===== src/rtl/ccff_pkg.sv =====
// ccff_pkg: shared state encoding, default sentinel and counter sizing for the ccff loader
package ccff_pkg;
  typedef enum logic [1:0] {IDLE, SENT, LOAD, DONE} state_t;
  localparam logic [7:0] DEF_SENTINEL = 8'hA5;
  function automatic int cnt_w(input int chain_len, input int sent_w);
    return $clog2(chain_len + sent_w + 1);
  endfunction
endpackage


===== src/rtl/ccff_word_serializer.sv =====
// ccff_word_serializer: word register feeding the chain MSB first, with last-word truncation
module ccff_word_serializer
  import ccff_pkg::*;
#(
  parameter int CHAIN_LEN = 1024,
  parameter int DATA_W = 8,
  parameter int CW = cnt_w(1024, 8)
)(
  input  logic              prog_clk,
  input  logic              prog_reset,
  input  logic              en,
  input  logic              clear,
  input  logic              shift,
  input  logic [DATA_W-1:0] cfg_data,
  input  logic              cfg_valid,
  output logic              cfg_ready,
  output logic              has_bit,
  output logic              bit_out
);
  localparam int LW = $clog2(DATA_W + 1);
  logic [DATA_W-1:0] wr;
  logic [LW-1:0] left;
  logic [CW-1:0] rem, used;
  logic accept;
  // rem counts chain bits still to be fetched, so the final word keeps only its top bits
  always_comb begin
    used = (rem < CW'(DATA_W)) ? rem : CW'(DATA_W);
    has_bit = left != '0;
    bit_out = wr[DATA_W-1];
    cfg_ready = en && rem != '0 && (left == '0 || (left == LW'(1) && shift));
    accept = cfg_valid && cfg_ready;
  end
  always_ff @(posedge prog_clk) begin
    if (prog_reset) begin
      wr <= '0;
      left <= '0;
      rem <= '0;
    end else if (clear) begin
      left <= '0;
      rem <= CW'(CHAIN_LEN);
    end else if (accept) begin
      wr <= cfg_data;
      left <= LW'(used);
      rem <= rem - used;
    end else if (shift) begin
      wr <= wr << 1;
      left <= left - LW'(1);
    end
  end
endmodule


===== src/rtl/ccff_bitstream_loader.sv =====
// ccff_bitstream_loader: shifts sentinel + bitstream into a ccff chain and verifies the tail
module ccff_bitstream_loader
  import ccff_pkg::*;
#(
  parameter int CHAIN_LEN = 1024,
  parameter int DATA_W = 8,
  parameter int SENT_W = 8,
  parameter logic [SENT_W-1:0] SENTINEL = SENT_W'(DEF_SENTINEL)
)(
  input  logic              prog_clk,
  input  logic              prog_reset,
  input  logic              start,
  input  logic [DATA_W-1:0] cfg_data,
  input  logic              cfg_valid,
  output logic              cfg_ready,
  output logic              ccff_head,
  output logic              ccff_shift_en,
  input  logic              ccff_tail,
  output logic              busy,
  output logic              done,
  output logic              error
);
  localparam int CW = cnt_w(CHAIN_LEN, SENT_W);
  state_t state, nxt;
  logic [CW-1:0] g, sidx;
  logic [SENT_W-1:0] ssh;
  logic err, go, has_bit, bit_out, ld_shift, mis;
  // one sentinel bit select serves both the head mux (SENT) and the tail check (LOAD)
  always_comb begin
    go = start && (state == IDLE || state == DONE);
    busy = state == SENT || state == LOAD;
    done = state == DONE;
    error = done && err;
    ld_shift = state == LOAD && has_bit;
    ccff_shift_en = state == SENT || ld_shift;
    sidx = (state == SENT) ? CW'(SENT_W - 1) - g : CW'(CHAIN_LEN + SENT_W - 1) - g;
    ssh = SENTINEL >> sidx;
    ccff_head = (state == SENT) ? ssh[0] : ld_shift && bit_out;
    mis = ld_shift && g >= CW'(CHAIN_LEN) && ccff_tail != ssh[0];
    nxt = go ? SENT :
          (state == SENT && g == CW'(SENT_W - 1)) ? LOAD :
          (ld_shift && g == CW'(CHAIN_LEN + SENT_W - 1)) ? DONE : state;
  end
  always_ff @(posedge prog_clk) begin
    if (prog_reset) begin
      state <= IDLE;
      g <= '0;
      err <= 1'b0;
    end else begin
      state <= nxt;
      g <= go ? '0 : g + CW'(ccff_shift_en);
      err <= go ? 1'b0 : err | mis;
    end
  end
  ccff_word_serializer #(.CHAIN_LEN(CHAIN_LEN), .DATA_W(DATA_W), .CW(CW)) u_ser (
    .prog_clk(prog_clk),
    .prog_reset(prog_reset),
    .en(busy),
    .clear(go),
    .shift(ld_shift),
    .cfg_data(cfg_data),
    .cfg_valid(cfg_valid),
    .cfg_ready(cfg_ready),
    .has_bit(has_bit),
    .bit_out(bit_out)
  );
endmodule


===== config.mk =====
export PLATFORM = asap7
export DESIGN_NAME = ccff_bitstream_loader
export DESIGN_NICKNAME = d
export VERILOG_FILES = /design/src/rtl/ccff_pkg.sv /design/src/rtl/ccff_word_serializer.sv /design/src/rtl/ccff_bitstream_loader.sv
export SDC_FILE = /design/constraint.sdc
export NUM_CORES = 1
export LEC_CHECK = 0
export ABC_AREA = 1
export BUFFER_PORTS_ARGS = -buffer_cell BUFx4_ASAP7_75t_R
export CORE_MARGIN = 1
export CORE_UTILIZATION = 55
export CORNER = BC
export CTS_CLUSTER_DIAMETER = 25
export CTS_CLUSTER_SIZE = 10
export DETAILED_ROUTE_END_ITERATION = 10
export PLACE_DENSITY = 0.74
export SYNTH_ARGS = -nofsm -noshare
export SYNTH_HDL_FRONTEND = slang
export SYNTH_SLANG_ARGS = --single-unit

===== constraint.sdc =====
# times in ps, capacitances in fF
create_clock -name prog_clk -period 250 [get_ports prog_clk]
set_input_delay 25 -clock prog_clk [delete_from_list [all_inputs] [get_ports prog_clk]]
set_output_delay 25 -clock prog_clk [all_outputs]
set_load 5 [all_outputs]

===== asap7_excerpts/config.mk =====
# Some lines of asap7/config.mk
# A value set with ?= is a default, which the design's own settings replace.
export DONT_USE_CELLS          = *x1p*_ASAP7* *xp*_ASAP7*
export DONT_USE_CELLS          += SDF* ICG*
export MIN_ROUTING_LAYER       ?= M2
export MIN_CLK_ROUTING_LAYER   ?= M4
export MAX_ROUTING_LAYER       ?= M7

===== asap7_excerpts/tech.lef =====
# Some lines of asap7/lef/asap7_tech_1x_201209.lef
LAYER M1
  TYPE ROUTING ;
  DIRECTION VERTICAL ;
  PITCH 0.036 ;
  WIDTH 0.018 ;
END M1
LAYER M2
  TYPE ROUTING ;
  DIRECTION HORIZONTAL ;
  WIDTH 0.018 ;
  PITCH 0.045 0.036 ;
END M2
LAYER M3
  TYPE ROUTING ;
  DIRECTION VERTICAL ;
  PITCH 0.036 ;
  WIDTH 0.018 ;
END M3
LAYER M4
  TYPE ROUTING ;
  DIRECTION HORIZONTAL ;
  PITCH 0.048 ;
  WIDTH 0.024 ;
END M4
LAYER M5
  TYPE ROUTING ;
  DIRECTION VERTICAL ;
  PITCH 0.048 ;
  WIDTH 0.024 ;
END M5
LAYER M6
  TYPE ROUTING ;
  DIRECTION HORIZONTAL ;
  PITCH 0.064 ;
  WIDTH 0.032 ;
END M6
LAYER M7
  TYPE ROUTING ;
  DIRECTION VERTICAL ;
  PITCH 0.064 ;
  WIDTH 0.032 ;
  TYPE ROUTING ;
  DIRECTION VERTICAL ;
END M7
# Some lines of asap7/lef/asap7sc7p5t_28_R_1x_220121a.lef
SITE asap7sc7p5t
  CLASS CORE ;
  SIZE 0.054 BY 0.270 ;
END asap7sc7p5t

===== asap7_excerpts/setRC.tcl =====
# Some lines of asap7/setRC.tcl
# kohm/um and fF/um, for estimates until the routed wires are extracted.
set_layer_rc -layer M2 -resistance 4.62311E-02 -capacitance 1.84542E-01
set_layer_rc -layer M3 -resistance 3.63251E-02 -capacitance 1.53955E-01
set_layer_rc -layer M4 -resistance 2.03083E-02 -capacitance 1.89434E-01
set_layer_rc -layer M5 -resistance 1.93005E-02 -capacitance 1.71593E-01
set_layer_rc -layer M6 -resistance 1.18619E-02 -capacitance 1.76146E-01
set_layer_rc -layer M7 -resistance 1.25311E-02 -capacitance 1.47030E-01
set_wire_rc -signal -resistance 3.23151E-02 -capacitance 1.73323E-01
set_wire_rc -clock -resistance 5.13971E-02 -capacitance 1.44549E-01

===== asap7_excerpts/cells.lib =====
/* Parts of the Liberty data used for synthesis and timing (excerpt, values as in the source). It
   holds, for a selection of cell families, the type with the most total area after synthesis of run
   1. It also covers part of the worst setup path after layout of run 1. Some of that path's arcs
   have their delay table, in full. Of an arc's conditions, only those that set its delay on the
   path are kept. All files have the units and conditions of the first. Everything else is left out.
   */
/* asap7/lib/NLDM/asap7sc7p5t_AO_RVT_FF_nldm_211120.lib.gz */
library (asap7sc7p5t_AO_RVT_FF_nldm_211120) {
  delay_model : table_lookup;
  capacitive_load_unit (1,ff);
  leakage_power_unit : "1pW";
  time_unit : "1ps";
  voltage_unit : "1V";
  nom_temperature : 0;
  nom_voltage : 0.77;
  operating_conditions (PVT_0P77V_0C) {
    process : 1;
    temperature : 0;
    voltage : 0.77;
  }
  lu_table_template (delay_template_7x7_x1) {
    variable_1 : input_net_transition;
    variable_2 : total_output_net_capacitance;
  }
  cell (AO32x1_ASAP7_75t_R) {
    area : 0.11664;
    pin (Y) {
      direction : output;
      function : "(A1 * A2 * A3) + (B1 * B2)";
      timing () {
        related_pin : "B2";
        timing_sense : positive_unate;
        timing_type : combinational;
        when : "(A1 * A2 * !A3 * B1)";
        cell_fall (delay_template_7x7_x1) {
          index_1 ("5, 10, 20, 40, 80, 160, 320");
          index_2 ("0.72, 1.44, 2.88, 5.76, 11.52, 23.04, 46.08");
          values ( \
            "20.9491, 23.4262, 27.5459, 34.786, 48.3803, 75.12, 128.402", \
            "22.3644, 24.8512, 28.9608, 36.2063, 49.8099, 76.5502, 129.833", \
            "25.5046, 27.9711, 32.1009, 39.3443, 52.9414, 79.6802, 132.964", \
            "31.3721, 33.835, 38.1096, 45.3074, 59.019, 85.7427, 139.036", \
            "39.7385, 42.3619, 46.6577, 54.0337, 67.7743, 94.5449, 147.815", \
            "51.5792, 54.4751, 58.9684, 66.4794, 79.9093, 106.959, 160.443", \
            "68.613, 71.9, 76.836, 84.6859, 98.4374, 125.059, 178.413" \
          );
        }
      }
    }
    pin (A1) {
      direction : input;
      capacitance : 0.555933;
    }
    pin (A2) {
      direction : input;
      capacitance : 0.469737;
    }
    pin (A3) {
      direction : input;
      capacitance : 0.517448;
    }
    pin (B1) {
      direction : input;
      capacitance : 0.485909;
    }
    pin (B2) {
      direction : input;
      capacitance : 0.443089;
    }
  }
  cell (AOI21x1_ASAP7_75t_R) {
    area : 0.11664;
    leakage_power () {
      value : 80.7926;
    }
    pin (Y) {
      direction : output;
      function : "(!A1 * !B) + (!A2 * !B)";
    }
    pin (A1) {
      direction : input;
      capacitance : 1.23979;
    }
    pin (A2) {
      direction : input;
      capacitance : 1.08977;
    }
    pin (B) {
      direction : input;
      capacitance : 1.24162;
    }
  }
}
/* asap7/lib/NLDM/asap7sc7p5t_INVBUF_RVT_FF_nldm_220122.lib.gz */
library (asap7sc7p5t_INVBUF_RVT_FF_nldm_211120) {
  lu_table_template (delay_template_7x7_x1) {
    variable_1 : input_net_transition;
    variable_2 : total_output_net_capacitance;
  }
  cell (INVx2_ASAP7_75t_R) {
    area : 0.05832;
    pin (Y) {
      direction : output;
      function : "!A";
      timing () {
        related_pin : "A";
        timing_sense : negative_unate;
        timing_type : combinational;
        cell_fall (delay_template_7x7_x1) {
          index_1 ("5, 10, 20, 40, 80, 160, 320");
          index_2 ("1.44, 2.88, 5.76, 11.52, 23.04, 46.08, 92.16");
          values ( \
            "4.47426, 6.20442, 9.5891, 16.3103, 29.6125, 56.3383, 109.688", \
            "5.5889, 7.70026, 11.1566, 17.8942, 31.1912, 57.9566, 111.218", \
            "7.02784, 9.84565, 14.151, 21.0103, 34.3626, 60.9401, 114.352", \
            "8.81972, 12.6278, 18.3764, 26.9845, 40.8532, 67.3162, 120.692", \
            "10.8972, 15.9492, 23.5895, 35.3561, 52.8341, 80.2448, 133.61", \
            "13.0908, 19.7824, 30.0078, 45.5245, 69.041, 104.484, 160.105", \
            "14.6247, 23.7224, 37.5652, 58.4144, 90.0868, 136.842, 207.862" \
          );
        }
      }
    }
    pin (A) {
      direction : input;
      capacitance : 1.32045;
    }
  }
}
/* asap7/lib/NLDM/asap7sc7p5t_OA_RVT_FF_nldm_211120.lib.gz */
library (asap7sc7p5t_OA_RVT_FF_nldm_211120) {
  lu_table_template (delay_template_7x7_x1) {
    variable_1 : input_net_transition;
    variable_2 : total_output_net_capacitance;
  }
  cell (OAI21x1_ASAP7_75t_R) {
    area : 0.11664;
    pin (Y) {
      direction : output;
      function : "(!A1 * !A2) + (!B)";
      timing () {
        related_pin : "A2";
        timing_sense : negative_unate;
        timing_type : combinational;
        cell_rise (delay_template_7x7_x1) {
          index_1 ("5, 10, 20, 40, 80, 160, 320");
          index_2 ("0.72, 1.44, 2.88, 5.76, 11.52, 23.04, 46.08");
          values ( \
            "7.62249, 9.5004, 13.1941, 20.5259, 35.1274, 64.3086, 122.646", \
            "8.79694, 10.7015, 14.4116, 21.754, 36.3768, 65.5727, 123.861", \
            "10.6223, 12.7978, 16.8088, 24.1873, 38.8103, 68.0325, 126.366", \
            "13.2696, 15.9262, 20.5735, 28.794, 43.4584, 72.717, 131.206", \
            "17.2274, 20.5181, 26.2519, 36.0986, 52.9224, 82.4706, 140.835", \
            "23.354, 27.4966, 34.5892, 46.7621, 66.4664, 100.974, 160.968", \
            "32.9131, 38.2257, 47.4283, 62.7154, 87.3468, 128.026, 197.173" \
          );
        }
      }
    }
    pin (A1) {
      direction : input;
      capacitance : 1.23921;
    }
    pin (A2) {
      direction : input;
      capacitance : 1.07892;
    }
    pin (B) {
      direction : input;
      capacitance : 1.37889;
    }
  }
}
/* asap7/lib/NLDM/asap7sc7p5t_SIMPLE_RVT_FF_nldm_211120.lib.gz */
library (asap7sc7p5t_SIMPLE_RVT_FF_nldm_250407) {
  cell (NAND2x1_ASAP7_75t_R) {
    area : 0.08748;
    cell_leakage_power : 73.0228;
    leakage_power () {
      value : 73.0228;
    }
    pin (Y) {
      direction : output;
      function : "(!A) + (!B)";
    }
    pin (A) {
      direction : input;
      capacitance : 1.07898;
    }
    pin (B) {
      direction : input;
      capacitance : 1.08055;
    }
  }
}
/* asap7/lib/NLDM/asap7sc7p5t_SEQ_RVT_FF_nldm_220123.lib */
library (asap7sc7p5t_SEQ_RVT_FF_nldm_220123) {
  cell (DFFHQNx1_ASAP7_75t_R) {
    area : 0.2916;
    leakage_power () {
      value : 150.698;
    }
    pin (QN) {
      direction : output;
      function : "IQN";
    }
    pin (CLK) {
      direction : input;
      capacitance : 0.52201;
    }
    pin (D) {
      direction : input;
      capacitance : 0.62135;
    }
    ff (IQN,IQNN) {
      clocked_on : "CLK";
      next_state : "!D";
    }
  }
}

; ---- After elaboration in Yosys (flattened, before gate mapping)
; Index checks and enable logic that the tools add are counted.
[classes]
addsub = 5
shift = 1
eq_ne = 7
n_bitwise = 2
magnitude_cmp = 2
n_reduce_logical = 26
muxes = 12
[ops]
columns = cell, count
row1 = $mux W11, 4
row2 = $mux W8, 2
row3 = $logic_and A1 B1 Y1, 12
row4 = $add A11 B1 Y11, 1
row5 = $eq A11 B11 Y1 const B, 1
row6 = $eq A11 B3 Y1 const B, 1
row7 = $ge A11 B11 Y1 const B, 1
row8 = $lt A11 B4 Y1 const B, 1
row9 = $reduce_bool A11 Y1, 1
row10 = $shr A8 B11 Y1 const A, 1
row11 = $sub A11 B11 Y11, 1
row12 = $sub A11 B11 Y11 const A, 1
row13 = $sub A3 B11 Y11 const A, 1
row14 = $mux W4, 2
row15 = $reduce_bool A2 Y1, 3
row16 = $eq A2 B2 Y1 const B, 2
row17 = $eq A4 B1 Y1 const B, 1
row18 = $logic_not A4 Y1, 1
row19 = $logic_or A1 B1 Y1, 4
row20 = $mux W2, 2
row21 = $reduce_bool A4 Y1, 1
row22 = $sub A4 B1 Y4 const B, 1
row23 = $reduce_bool A3 Y1, 1
row24 = $eq A2 B1 Y1 const B, 1
row25 = 7 further kinds, 8
[word_totals]
output_inout_bits = 6
register_bits = 37

; ---- Logic depth before layout (Yosys ltp)
; Gate-level depths: netlist of run 1.
[logic_depth]
depth_word = 8
ltp_mapped = 10
depth_no_buf = 10

; ---- Hierarchy
; Synthesis of run 1 repeated with hierarchy kept, for this count alone.
[unflattened]
cells_unflattened = 294
area_unflattened_um2 = 35.444
[by_module_without_submodules]
columns = mod, n_inst, area_each_um2, cells_per_inst, seq_area_each_um2
row1 = ccff_word_serializer, 1, 21.593, 181, 6.707
row2 = ccff_bitstream_loader, 1, 13.851, 113, 4.082

; ---- Worst setup path before layout of run 1
; Ideal clock, no wire load.
[synth_timing]
kind = reg-to-reg
start = reg u_ser.rem[4]
end = reg u_ser.left[1]
n_path_buf = 0
arrival_time_ps = 175.3
required_ps = 234.7
stages_incl_launch_ff = 10
setup_slack_ps = 59.4
period_less_slack_ps = 190.6
cell_sequence = DFFHQNx1 -> NAND2x2 -> NOR2x1 -> NAND2x2 -> NOR2x2 -> NOR2x2 -> AOI21x1 -> INVx2 -> OAI21x1 -> NOR2x2
[synth_via]
elab_chain_cells = 5
word_cells_on_any_way = 8
[synth_rtl]
columns = item, line_no
row1 = "start, declared", ccff_word_serializer.sv:23  ; logic [CW-1:0] rem, used;
row2 = "start signal, assigned", ccff_word_serializer.sv:40  ; rem <= CW'(CHAIN_LEN);
row3 = "start signal, assigned", ccff_word_serializer.sv:44  ; rem <= rem - used;
row4 = $reduce_bool A11 Y1 (*), ccff_word_serializer.sv:30  ; cfg_ready = en && rem != '0 && (left == '0 || (left == LW'(1) && shift));
row5 = $logic_and A1 B1 Y1 (*) (2 in series), ccff_word_serializer.sv:30
row6 = net cfg_ready, ccff_bitstream_loader.sv:15  ; output logic cfg_ready,
row7 = $logic_and A1 B1 Y1 (*), ccff_word_serializer.sv:31  ; accept = cfg_valid && cfg_ready;
row8 = $mux W4 / $reduce_bool A2 Y1 (equally long branches), -
row9 = "end signal, assigned", ccff_word_serializer.sv:43  ; left <= LW'(used);
row10 = "end signal, assigned", ccff_word_serializer.sv:47  ; left <= left - LW'(1);
row11 = "end, declared", ccff_word_serializer.sv:22  ; logic [LW-1:0] left;
; Mark *: on every way through the listed nets, which the timed path passes. The rest lies on a longest branch.
; A chain may end at the register's enable or synchronous reset.

; ---- Final worst setup path of run 1
[layout_timing]
start = reg u_ser.left[1]
end = out ccff_head
[layout_via]
elab_chain_cells = 4
[layout_rtl]
columns = item, line_no
row1 = $reduce_bool A4 Y1, ccff_word_serializer.sv:28  ; has_bit = left != '0;
row2 = $logic_and A1 B1 Y1, ccff_bitstream_loader.sv:34  ; ld_shift = state == LOAD && has_bit;
row3 = $logic_and A1 B1 Y1, ccff_bitstream_loader.sv:38  ; ccff_head = (state == SENT) ? ssh[0] : ld_shift && bit_out;
row4 = $mux W1, ccff_bitstream_loader.sv:38
row5 = "end, declared", ccff_bitstream_loader.sv:16  ; output logic ccff_head,
; Every way passes these cells.

; ---- The excerpt's cells in the synthesized netlist of run 1
[synth_cells_by_type]
columns = cell, count, area_um2
row1 = DFFHQNx1, 37, 10.789
row2 = AOI21x1, 28, 3.266
row3 = NAND2x1, 33, 2.887
row4 = OAI21x1, 12, 1.400
row5 = INVx2, 6, 0.350
row6 = AO32x1, 1, 0.117
row7 = other types (25), 154, 14.726
row8 = all cells, 271, 33.534

; ---- Slew, load and delay along the final worst setup path of run 1
; With extracted wires. A load is pins plus wire; the timer also models wire resistance, so a delay can differ from the table's value at that load.
[layout_path_start]
kind = reg-to-output
launch_clk_at_ps = 38.0
[layout_path_arcs]
columns = cell, pins, edges, input_wire_delay_ps, input_slew_ps, fanout, load_cap_fF, arc_delay_ps
row1 = DFFHQNx1, CLK -> QN, rise -> rise, 0.0, 23.9, 3, 3.65, 49.6
row2 = NAND2x1, B -> Y, rise -> fall, 0.5, 31.1, 4, 4.52, 19.7
row3 = OAI21x1, A2 -> Y, fall -> rise, 0.2, 28.7, 6, 6.17, 26.9
row4 = INVx2, A -> Y, rise -> fall, 0.8, 43.8, 8, 8.72, 22.8
row5 = AO32x1, B2 -> Y, fall -> fall, 0.7, 33.0, 1, 0.84, 29.7
row6 = BUFx4, A -> Y, fall -> fall, 0.1, 9.5, 1, 5.25, 22.1
[layout_capture]
arrival_time_ps = 211.8
required_ps = 225.0
setup_slack_ps = 13.2

==> results of run 1 <==
[state kept, by name, summed over array words and instances (netlist names)]
signal / flops
err: 1
state: 2
u_ser.left: 4
u_ser.rem: 11
u_ser.wr: 8
g: 11
[critical path: stages (launching register included)]
cell and delay, ps:
DFFHQNx1 50, NAND2x1 20, OAI21x1 27, INVx2 23, AO32x1 30, BUFx4 22
[layout by cell type (no fill, tap or decap), types with 2 or more instances in the layout]
| cell type | n |
|---|---|
| NAND3x1 | 6 |
| BUFx3 | 2 |
| OAI21x1 | 12 |
| OR2x2 | 2 |
| INVx1 | 33 |
| BUFx2 | 6 |
| AO21x1 | 9 |
| OA21x2 | 21 |
| NAND2x2 | 3 |
| NAND3x2 | 2 |
| NOR3x1 | 4 |
| XOR2x2 | 2 |
| NOR2x2 | 5 |
| NAND2x1 | 33 |
| NOR2x1 | 33 |
| OR4x1 | 3 |
| DFFHQNx1 | 36 |
| XNOR2x2 | 2 |
| AOI21x1 | 28 |
| AND3x1 | 6 |
| BUFx6f | 2 |
| INVx2 | 6 |
| BUFx4 | 18 |
| AND2x2 | 8 |
| OR3x1 | 2 |
[Yosys cell counts]
library cell / instances / share of area
AND3x1: 6 / 0.016
OR4x1: 3 / 0.0091
OR2x2: 2 / 0.0052
INVx3: 1 / 0.0022
NAND3x2: 2 / 0.017
DFFHQNx1: 37 / 0.32
BUFx6f: 5 / 0.022
AOI211x1: 1 / 0.0052
NAND2x1: 33 / 0.086
NOR3x1: 4 / 0.019
BUFx4f: 1 / 0.0035
OAI21x1: 12 / 0.042
INVx4: 1 / 0.0026
NAND2x2: 3 / 0.013
BUFx2: 1 / 0.0022
INVx1: 33 / 0.043
AOI21x1: 28 / 0.097
NAND3x1: 6 / 0.029
AO32x1: 1 / 0.0035
XOR2x2: 2 / 0.0096
AND4x1: 1 / 0.0030
NOR2x1: 33 / 0.086
OR3x1: 2 / 0.0052
AND2x4: 1 / 0.0043
OA21x2: 21 / 0.064
XNOR2x2: 2 / 0.0096
AO21x1: 9 / 0.023
INVx2: 6 / 0.010
NOR2x2: 5 / 0.022
BUFx3: 1 / 0.0026
AND2x2: 8 / 0.021
[worst paths after layout]
path,to,from,cells after the start
worst min register to register,err$_SDFF_PP0_,err$_SDFF_PP0_,1
worst min-delay path,u_ser.rem[10]$_SDFFE_PP0P_,prog_reset,2
worst max-delay path,ccff_head,u_ser.left[1]$_SDFFE_PP0P_,5
worst max register to register,u_ser.left[3]$_SDFFE_PP0P_,state[0]$_SDFFE_PP0P_,8
[layout make-up]
| cell class | instances | area (µm²) | share of cell area |
|---|---|---|---|
| multi-input cells | 185 | 19.8 | 0.534 |
| flip-flops and latches | 37 | 10.8 | 0.292 |
| repair buffers | 22 | 2.30 | 0.0622 |
| inverters | 41 | 1.95 | 0.0528 |
| well taps | 56 | 1.63 | 0.0441 |
| clock buffers | 7 | 0.554 | 0.0150 |
[stage by stage]
step,instance area (µm²),hold slack [ps],std cells,total power [mW]
detailed placement,36.5,36.5,341,0.316
CTS,37.0,2.14,348,0.424
global route,37.0,1.37,348,0.434
finish,37.0,2.56,348,0.421
global placement,36.5,36.1,341,0.316
floorplan,33.5,29.1,271,0.302
[per-layer routing]
metal / wire length [µm] / vias up / track usage
M1: - / 905 / -
M2: 214 / 1122 / 0.161
M3: 241 / 81 / 0.133
M4: 32 / 17 / 0.0226
M5: 17 / 0 / 0.0262
M6: 0 / 0 / 0
M7: 0 / - / 0
[cells by family (layout without fill, tap and decap cells)]
kind of cell,after synthesis,in the layout,synth area share
compound gates,72,72,0.235
xor+xnor,4,4,0.0191
buf+inv,49,70,0.0883
flops,37,37,0.322
simple gates,109,109,0.336
[report_power, final]
group	leakage [nW]	switching (mW)	internal (mW)	total [mW]
Clock	0.348	0.0727	0.0417	0.114
Sequential	6.13	0.00408	0.227	0.231
Combinational	16.5	0.0450	0.0304	0.0754
==> run summary, run 1 <==
Final Max Tran Viols: 0
router iterations before antenna repair: 2
DRC: 0
vias in the first global route: 1994
Leak Pwr: 23.0 nW
GRT overflow: 0
area grow syn2layout: 10.4%
H-tree levels: 2
reg-to-reg slack, setup: 38 ps
largest net degree at the start of global routing: 22
final cycle utilization of the critical path: 0.947
I/O pins: 19
I/O Buffers: 18
fin util: 0.630
Die Span X: 9.81 µm
Slew @ Worst Pin: 58.8 ps
syn avg cell area: 0.124 µm²
Num CTS Buffers: 5
final setup margin: 13.2 ps
post-CTS sizing: 0
Final setup violation count: 0
core area: 58.8 µm²
Cell variety after synth: 31
GRT Total Usage: 0.0702
CTS tree: built
status: completed
worst-path fanout max: 8
Rel. slew slack: 0.816
std cell rows: 28
Clock Latency Late Sink: 38 ps
Detail Route Antenna Nets: 0
Synth Warn #: 1
register bit count reported by yosys: 37
Hold Fails Final Rpt: 0
hold buffers post-CTS: 0
FILL cells: 350
Crit Path Category: reg2out
Die Footprint: 96.2 µm²
final period demand of the worst path: 237 ps
Total Wirelength: 505 µm
Initial Util: 0.570
CP Launch Type: register
Worst Setup End Kind: output port
Antenna Cells: 0
Vias/cell: 6.11
Die Y: 9.81 µm
CP required: 225 ps
FMAX: 4220 MHz
worst min path class: in2reg
placed wire-length estimate: 392 µm
Max-Cap Viols: 0
Data arrival, critical path: 212 ps
PwrDens: 11400 mW/mm²
DRT iter0 DRCs: 37
GP Congestion: 0.570
Layout Nets: 305
total number of vias: 2125
clock root cell: BUFx2
TNS Setup: 0 ps
sequential fraction of the synthesis area: 0.322
worst vdd ir: 0.00255 V
Syn Inst Count: 271
synthesized area: 33.5 µm²
unrepaired setup endpoints after global routing: false
fraction of layout cells with a size suffix above 1: 0.288
Clock Tree Buf Depth: 2
clk_skew: 3.13 ps
first-pass GRT wire length: 873 µm
pre-CTS setup slack: 35.2 ps
Syn Nets: 284
Reg clk slew, reported paths: 24 ps
Post CTS Setup Buffer Count: 0
# clock sinks: 37
routed len/inst: 1.45 µm
Power figures use the tool's default switching activity.
==> inputs of run 2 (changes only) <==
==> constraint.sdc (replaced) <==
# times in ps, capacitances in fF
create_clock -name prog_clk -period 250 [get_ports prog_clk]
set_input_delay 50 -clock prog_clk [delete_from_list [all_inputs] [get_ports prog_clk]]
set_output_delay 50 -clock prog_clk [all_outputs]
set_load 5 [all_outputs]
==> run 2 against run 1 <==
Combinational power grew 3.1%. Design area grew 3.5%. Sequential power is essentially flat. Via count grew 0.80%. Register-to-register slack gained 5 ps. Non-clock buffer count grew 10. Sequential share of layout area shrank 0.82 points. Die area is the same. Highest routed layer unchanged.
==> run summary, run 2 (synthesized netlist as in run 1, its figures left out) <==
std cell rows: 28
PwrDens: 12300 mW/mm²
hold buffers post-CTS: 0
Leak Pwr: 24.9 nW
Hold Fails Final Rpt: 0
H-tree levels: 2
hold path endpoint: u_ser.rem[10]$_SDFFE_PP0P_
WHS: 28.5 ps
Clock Latency Late Sink: 39 ps
# clock sinks: 37
placed wire-length estimate: 384 µm
routed len/inst: 1.38 µm
Num CTS Buffers: 5
min-delay src: prog_reset
Routed M4 length: 28 µm
worst vdd ir: 0.00314 V
clock root cell: BUFx2
Initial Util: 0.570
DRC: 0
GRT Total Usage: 0.0683
clk_skew: 4.09 ps
Die Span X: 9.81 µm
FMAX: 4060 MHz
I/O pins: 19
unrepaired setup endpoints after global routing: true
Worst Setup End Kind: output port
Overall Power: 0.471 mW
router iterations before antenna repair: 2
Max-Cap Viols: 0
fin cells: 359
first-pass GRT wire length: 872 µm
Reg clk slew, reported paths: 27 ps
DRT M2 WL: 216 µm
fin util: 0.652
fraction of layout cells with a size suffix above 1: 0.327
area grow syn2layout: 14.3%
DRT iter0 DRCs: 13
Antenna Cells: 0
GP Congestion: 0.541
final cycle utilization of the critical path: 0.985
Die Y: 9.81 µm
Worst R2R Path Depth: 8
GRT overflow: 0
core area: 58.8 µm²
I/O Buffers: 18
reg-to-reg slack, setup: 42 ps
Clock Tree Buf Depth: 2
most frequent cells in the layout: NAND2x1, INVx1, NOR2x1
Slew @ Worst Pin: 51.5 ps
Crit Path Category: reg2out
total number of vias: 2142
vias in the first global route: 2070
final period demand of the worst path: 246 ps
CP required: 200 ps
leading registers by flop count: g: 11 flops, u_ser.rem: 11 flops, u_ser.wr: 8 flops
largest net degree at the start of global routing: 22
worst reg2reg path startpoint: state[1]$_SDFFE_PP0P_
Die Footprint: 96.2 µm²
Rel. slew slack: 0.839
CP Launch Type: register
Placed Cells: 342
Data arrival, critical path: 196 ps
worst-path fanout max: 5
Vias/cell: 5.97
WHS Path Cells: 2
Detail Route Antenna Nets: 0
Final Max Tran Viols: 0
Layout Nets: 315
Total Wirelength: 496 µm
M3 wire length: 234 µm
status: completed
CTS tree: built
worst min path class: in2reg
Final setup violation count: 0
RR Endpoint: u_ser.left[0]$_SDFFE_PP0P_
==> run 2: layout make-up <==
| type | count | area (µm²) |
|---|---|---|
| repair buffers | 32 | 3.18 |
| flip-flops and latches | 37 | 10.9 |
| well taps | 56 | 1.63 |
| multi-input cells | 185 | 19.8 |
| inverters | 41 | 1.95 |
| clock buffers | 8 | 0.904 |
| fillers | 324 | 20.5 |
==> run 2: worst max-delay path by stage <==
stage	slack (ps)	end	startpoint	depth (start not counted)
floorplan	48	ccff_shift_en	state[0]$_SDFFE_PP0P_	6
CTS	2	ccff_head	state[0]$_SDFFE_PP0P_	6
detailed placement	35	u_ser.left[2]$_SDFFE_PP0P_	state[1]$_SDFFE_PP0P_	8
global route	-3	ccff_head	state[0]$_SDFFE_PP0P_	6
global placement	38	ccff_head	state[1]$_SDFFE_PP0P_	5
finish	4	ccff_head	state[0]$_SDFFE_PP0P_	6
==> run 2: where the power goes <==
group          switching, mW  internal [mW]  leakage [nW]
combinational         0.0457         0.0320          17.9
sequential           0.00384          0.228          6.31
clock                 0.0761         0.0860         0.718
total                  0.126          0.346          24.9
==> run 2: worst max-delay path, stage by stage, from the launching register on <==
cell      delay (ps)
DFFHQNx1          47
INVx3             12
NAND2x2           16
XNOR2x2           26
NOR2x1            12
AO32x1            22
BUFx4             22
==> run 2: layer usage <==
layer / up-vias / GRT usage / share of wire
M1: 926 / - / -
M2: 1124 / 0.154 / 0.44
M3: 74 / 0.135 / 0.47
M4: 18 / 0.0205 / 0.056
M5: 0 / 0.0218 / 0.032
M6: 0 / 0 / 0
M7: - / 0 / 0
==> run 2: metrics by stage <==
stage | TNS, ps | setup WS [ps] | area [µm²]
floorplan | 0 | 48.0 | 33.5
global placement | 0 | 37.6 | 36.5
detailed placement | 0 | 35.3 | 36.5
CTS | 0 | 1.50 | 37.7
global route | -3.84 | -2.67 | 38.3
finish | 0 | 3.63 | 38.3
==> run 2: timing repair <==
| action | in CTS | in global routing |
|---|---|---|
| pin swaps | 0 | 1 |
| resized for setup | 1 | 4 |
| endpoints found under the setup margin | 1 | 3 |
| setup buffers | 3 | 6 |
| gates cloned | 0 | 0 |
==> inputs of run 3 (changes only) <==
--- a/config.mk
+++ b/config.mk
@@ -13,6 +13,7 @@
 export CTS_CLUSTER_DIAMETER = 25
 export CTS_CLUSTER_SIZE = 10
 export DETAILED_ROUTE_END_ITERATION = 10
+export MAX_ROUTING_LAYER = M5
 export PLACE_DENSITY = 0.74
 export SYNTH_ARGS = -nofsm -noshare
 export SYNTH_HDL_FRONTEND = slang
==> run 3 against run 2 <==
Clock skew is essentially flat. Cell count increased by 1.1%. Maximum frequency grew 1.5%. Worst hold slack worse by 0.49 ps. Utilization is 0.60 points higher. Sequential share of layout area is 0.26 points lower. Register-to-register slack improved by 2 ps. Combinational power up 3.5%. Global-route usage increased by 2.0 points. Routed wire length grew 2.2%. Critical endpoint unchanged. Total power grew 0.60%. Sequential cell count did not move.
==> run summary, run 3 (synthesized netlist as in run 1, its figures left out) <==
status: completed
std cell rows: 28
fraction of layout cells with a size suffix above 1: 0.336
Vias/cell: 5.94
CP required: 200 ps
Crit Path Category: reg2out
router iterations before antenna repair: 2
clk_skew: 4.08 ps
worst min path class: in2reg
DRT iter0 DRCs: 34
WHS: 28.0 ps
FILL cells: 326
clock root cell: BUFx2
Slew @ Worst Pin: 51.9 ps
Worst Setup SP: state[0]$_SDFFE_PP0P_
GRT overflow: 0
core area: 58.8 µm²
final period demand of the worst path: 243 ps
Reg clk slew, reported paths: 27 ps
total number of vias: 2156
Die Y: 9.81 µm
Clock Latency Late Sink: 39 ps
unrepaired setup endpoints after global routing: false
most frequent cells in the layout: NAND2x1, INVx1, NOR2x1
register cell area after layout: 10.9 µm²
worst vdd ir: 0.00372 V
GP Congestion: 0.554
area grow syn2layout: 15.3%
Worst Setup End Kind: output port
Max-Cap Viols: 0
Leak Pwr: 25.3 nW
final cycle utilization of the critical path: 0.971
GRT Total Usage: 0.0882
Die Span X: 9.81 µm
Rel. slew slack: 0.838
hold buffers post-CTS: 0
Num CTS Buffers: 5
WHS Path Cells: 2
placed wire-length estimate: 389 µm
CTS tree: built
fin cells: 363
Initial Util: 0.570
Hold Fails Final Rpt: 0
Antenna Cells: 0
final instance area: 38.7 µm²
I/O pins: 19
multi-input logic area: 19.8 µm²
leading registers by flop count: g: 11 flops, u_ser.rem: 11 flops, u_ser.wr: 8 flops
worst-path fanout max: 5
first-pass GRT wire length: 865 µm
Area after DPL: 36.5 µm²
H-tree levels: 2
Layout Nets: 319
I/O Buffers: 18
Detail Route Antenna Nets: 0
FMAX: 4120 MHz
vias in the first global route: 2023
Final setup violation count: 0
PwrDens: 12300 mW/mm²
Total Wirelength: 507 µm
largest net degree at the start of global routing: 22
Die Footprint: 96.2 µm²
TNS Setup: 0 ps
Placed Cells: 342
Final Max Tran Viols: 0
Worst R2R Path Depth: 9
min-delay src: prog_reset
worst reg2reg path startpoint: state[1]$_SDFFE_PP0P_
# clock sinks: 37
DRC: 0
CP Launch Type: register
Clock Tree Buf Depth: 2
routed len/inst: 1.40 µm
Data arrival, critical path: 193 ps
-- run 3: cell count changes in the layout (fill, tap and decap cells not counted) --
| cell | previous run | this run |
|---|---|---|
| BUFx3 | 12 | 16 |
-- run 3: worst paths after layout --
check / endpoint / slack [ps]
setup / recovery: ccff_head / 7
hold / removal: u_ser.rem[10]$_SDFFE_PP0P_ / 28
setup reg to reg: u_ser.left[0]$_SDFFE_PP0P_ / 44
hold reg to reg: err$_SDFF_PP0_ / 37
-- run 3: routing by layer --
metal  part of all wire  wire (µm)  vias to the layer above  track usage
M5                0.028         14                        0       0.0223
M4                0.055         28                       16       0.0184
M6                    0          0                        0            -
M3                 0.49        246                       83        0.133
M7                    0          0                        -            -
M2                 0.43        217                     1123        0.156
M1                    -          -                      934            -
-- run 3: worst max-delay path, cell delays in order, from the launching register on --
cell	delay (ps)
DFFHQNx1	47
INVx3	12
NAND2x2	15
XNOR2x2	29
NOR2x1	11
AO32x1	19
BUFx4	21
-- run 3: where the power goes --
group / leakage, nW / switching (mW) / internal, mW / total, mW
registers: 6.31 / 0.00380 / 0.228 / 0.231
clock network: 0.718 / 0.0763 / 0.0859 / 0.162
logic: 18.3 / 0.0463 / 0.0341 / 0.0804
-- run 3: cell type report --
class | instances | share of cell area
Timing Repair Buffer | 36 | 0.0913
Sequential cell | 37 | 0.281
Tap cell | 56 | 0.0422
Inverter | 41 | 0.0505
Clock buffer | 8 | 0.0234
Multi-Input combinational cell | 185 | 0.512
-- run 3: repair_timing --
action / 4_1_cts / 5_1_grt
setup endpoints to repair: 1 / 2
setup buffers: 2 / 11
pin swaps: 0 / 3
gates resized for setup: 1 / 4
-- run 3: stage by stage --
stage,worst slack (ps),total power [mW],utilization
after floorplan,48.0,0.302,-
after global placement,37.5,0.316,0.621
after detailed placement,35.9,0.316,0.621
after CTS,1.61,0.472,0.640
after global routing,0.790,0.486,0.658
final,7.17,0.474,0.658
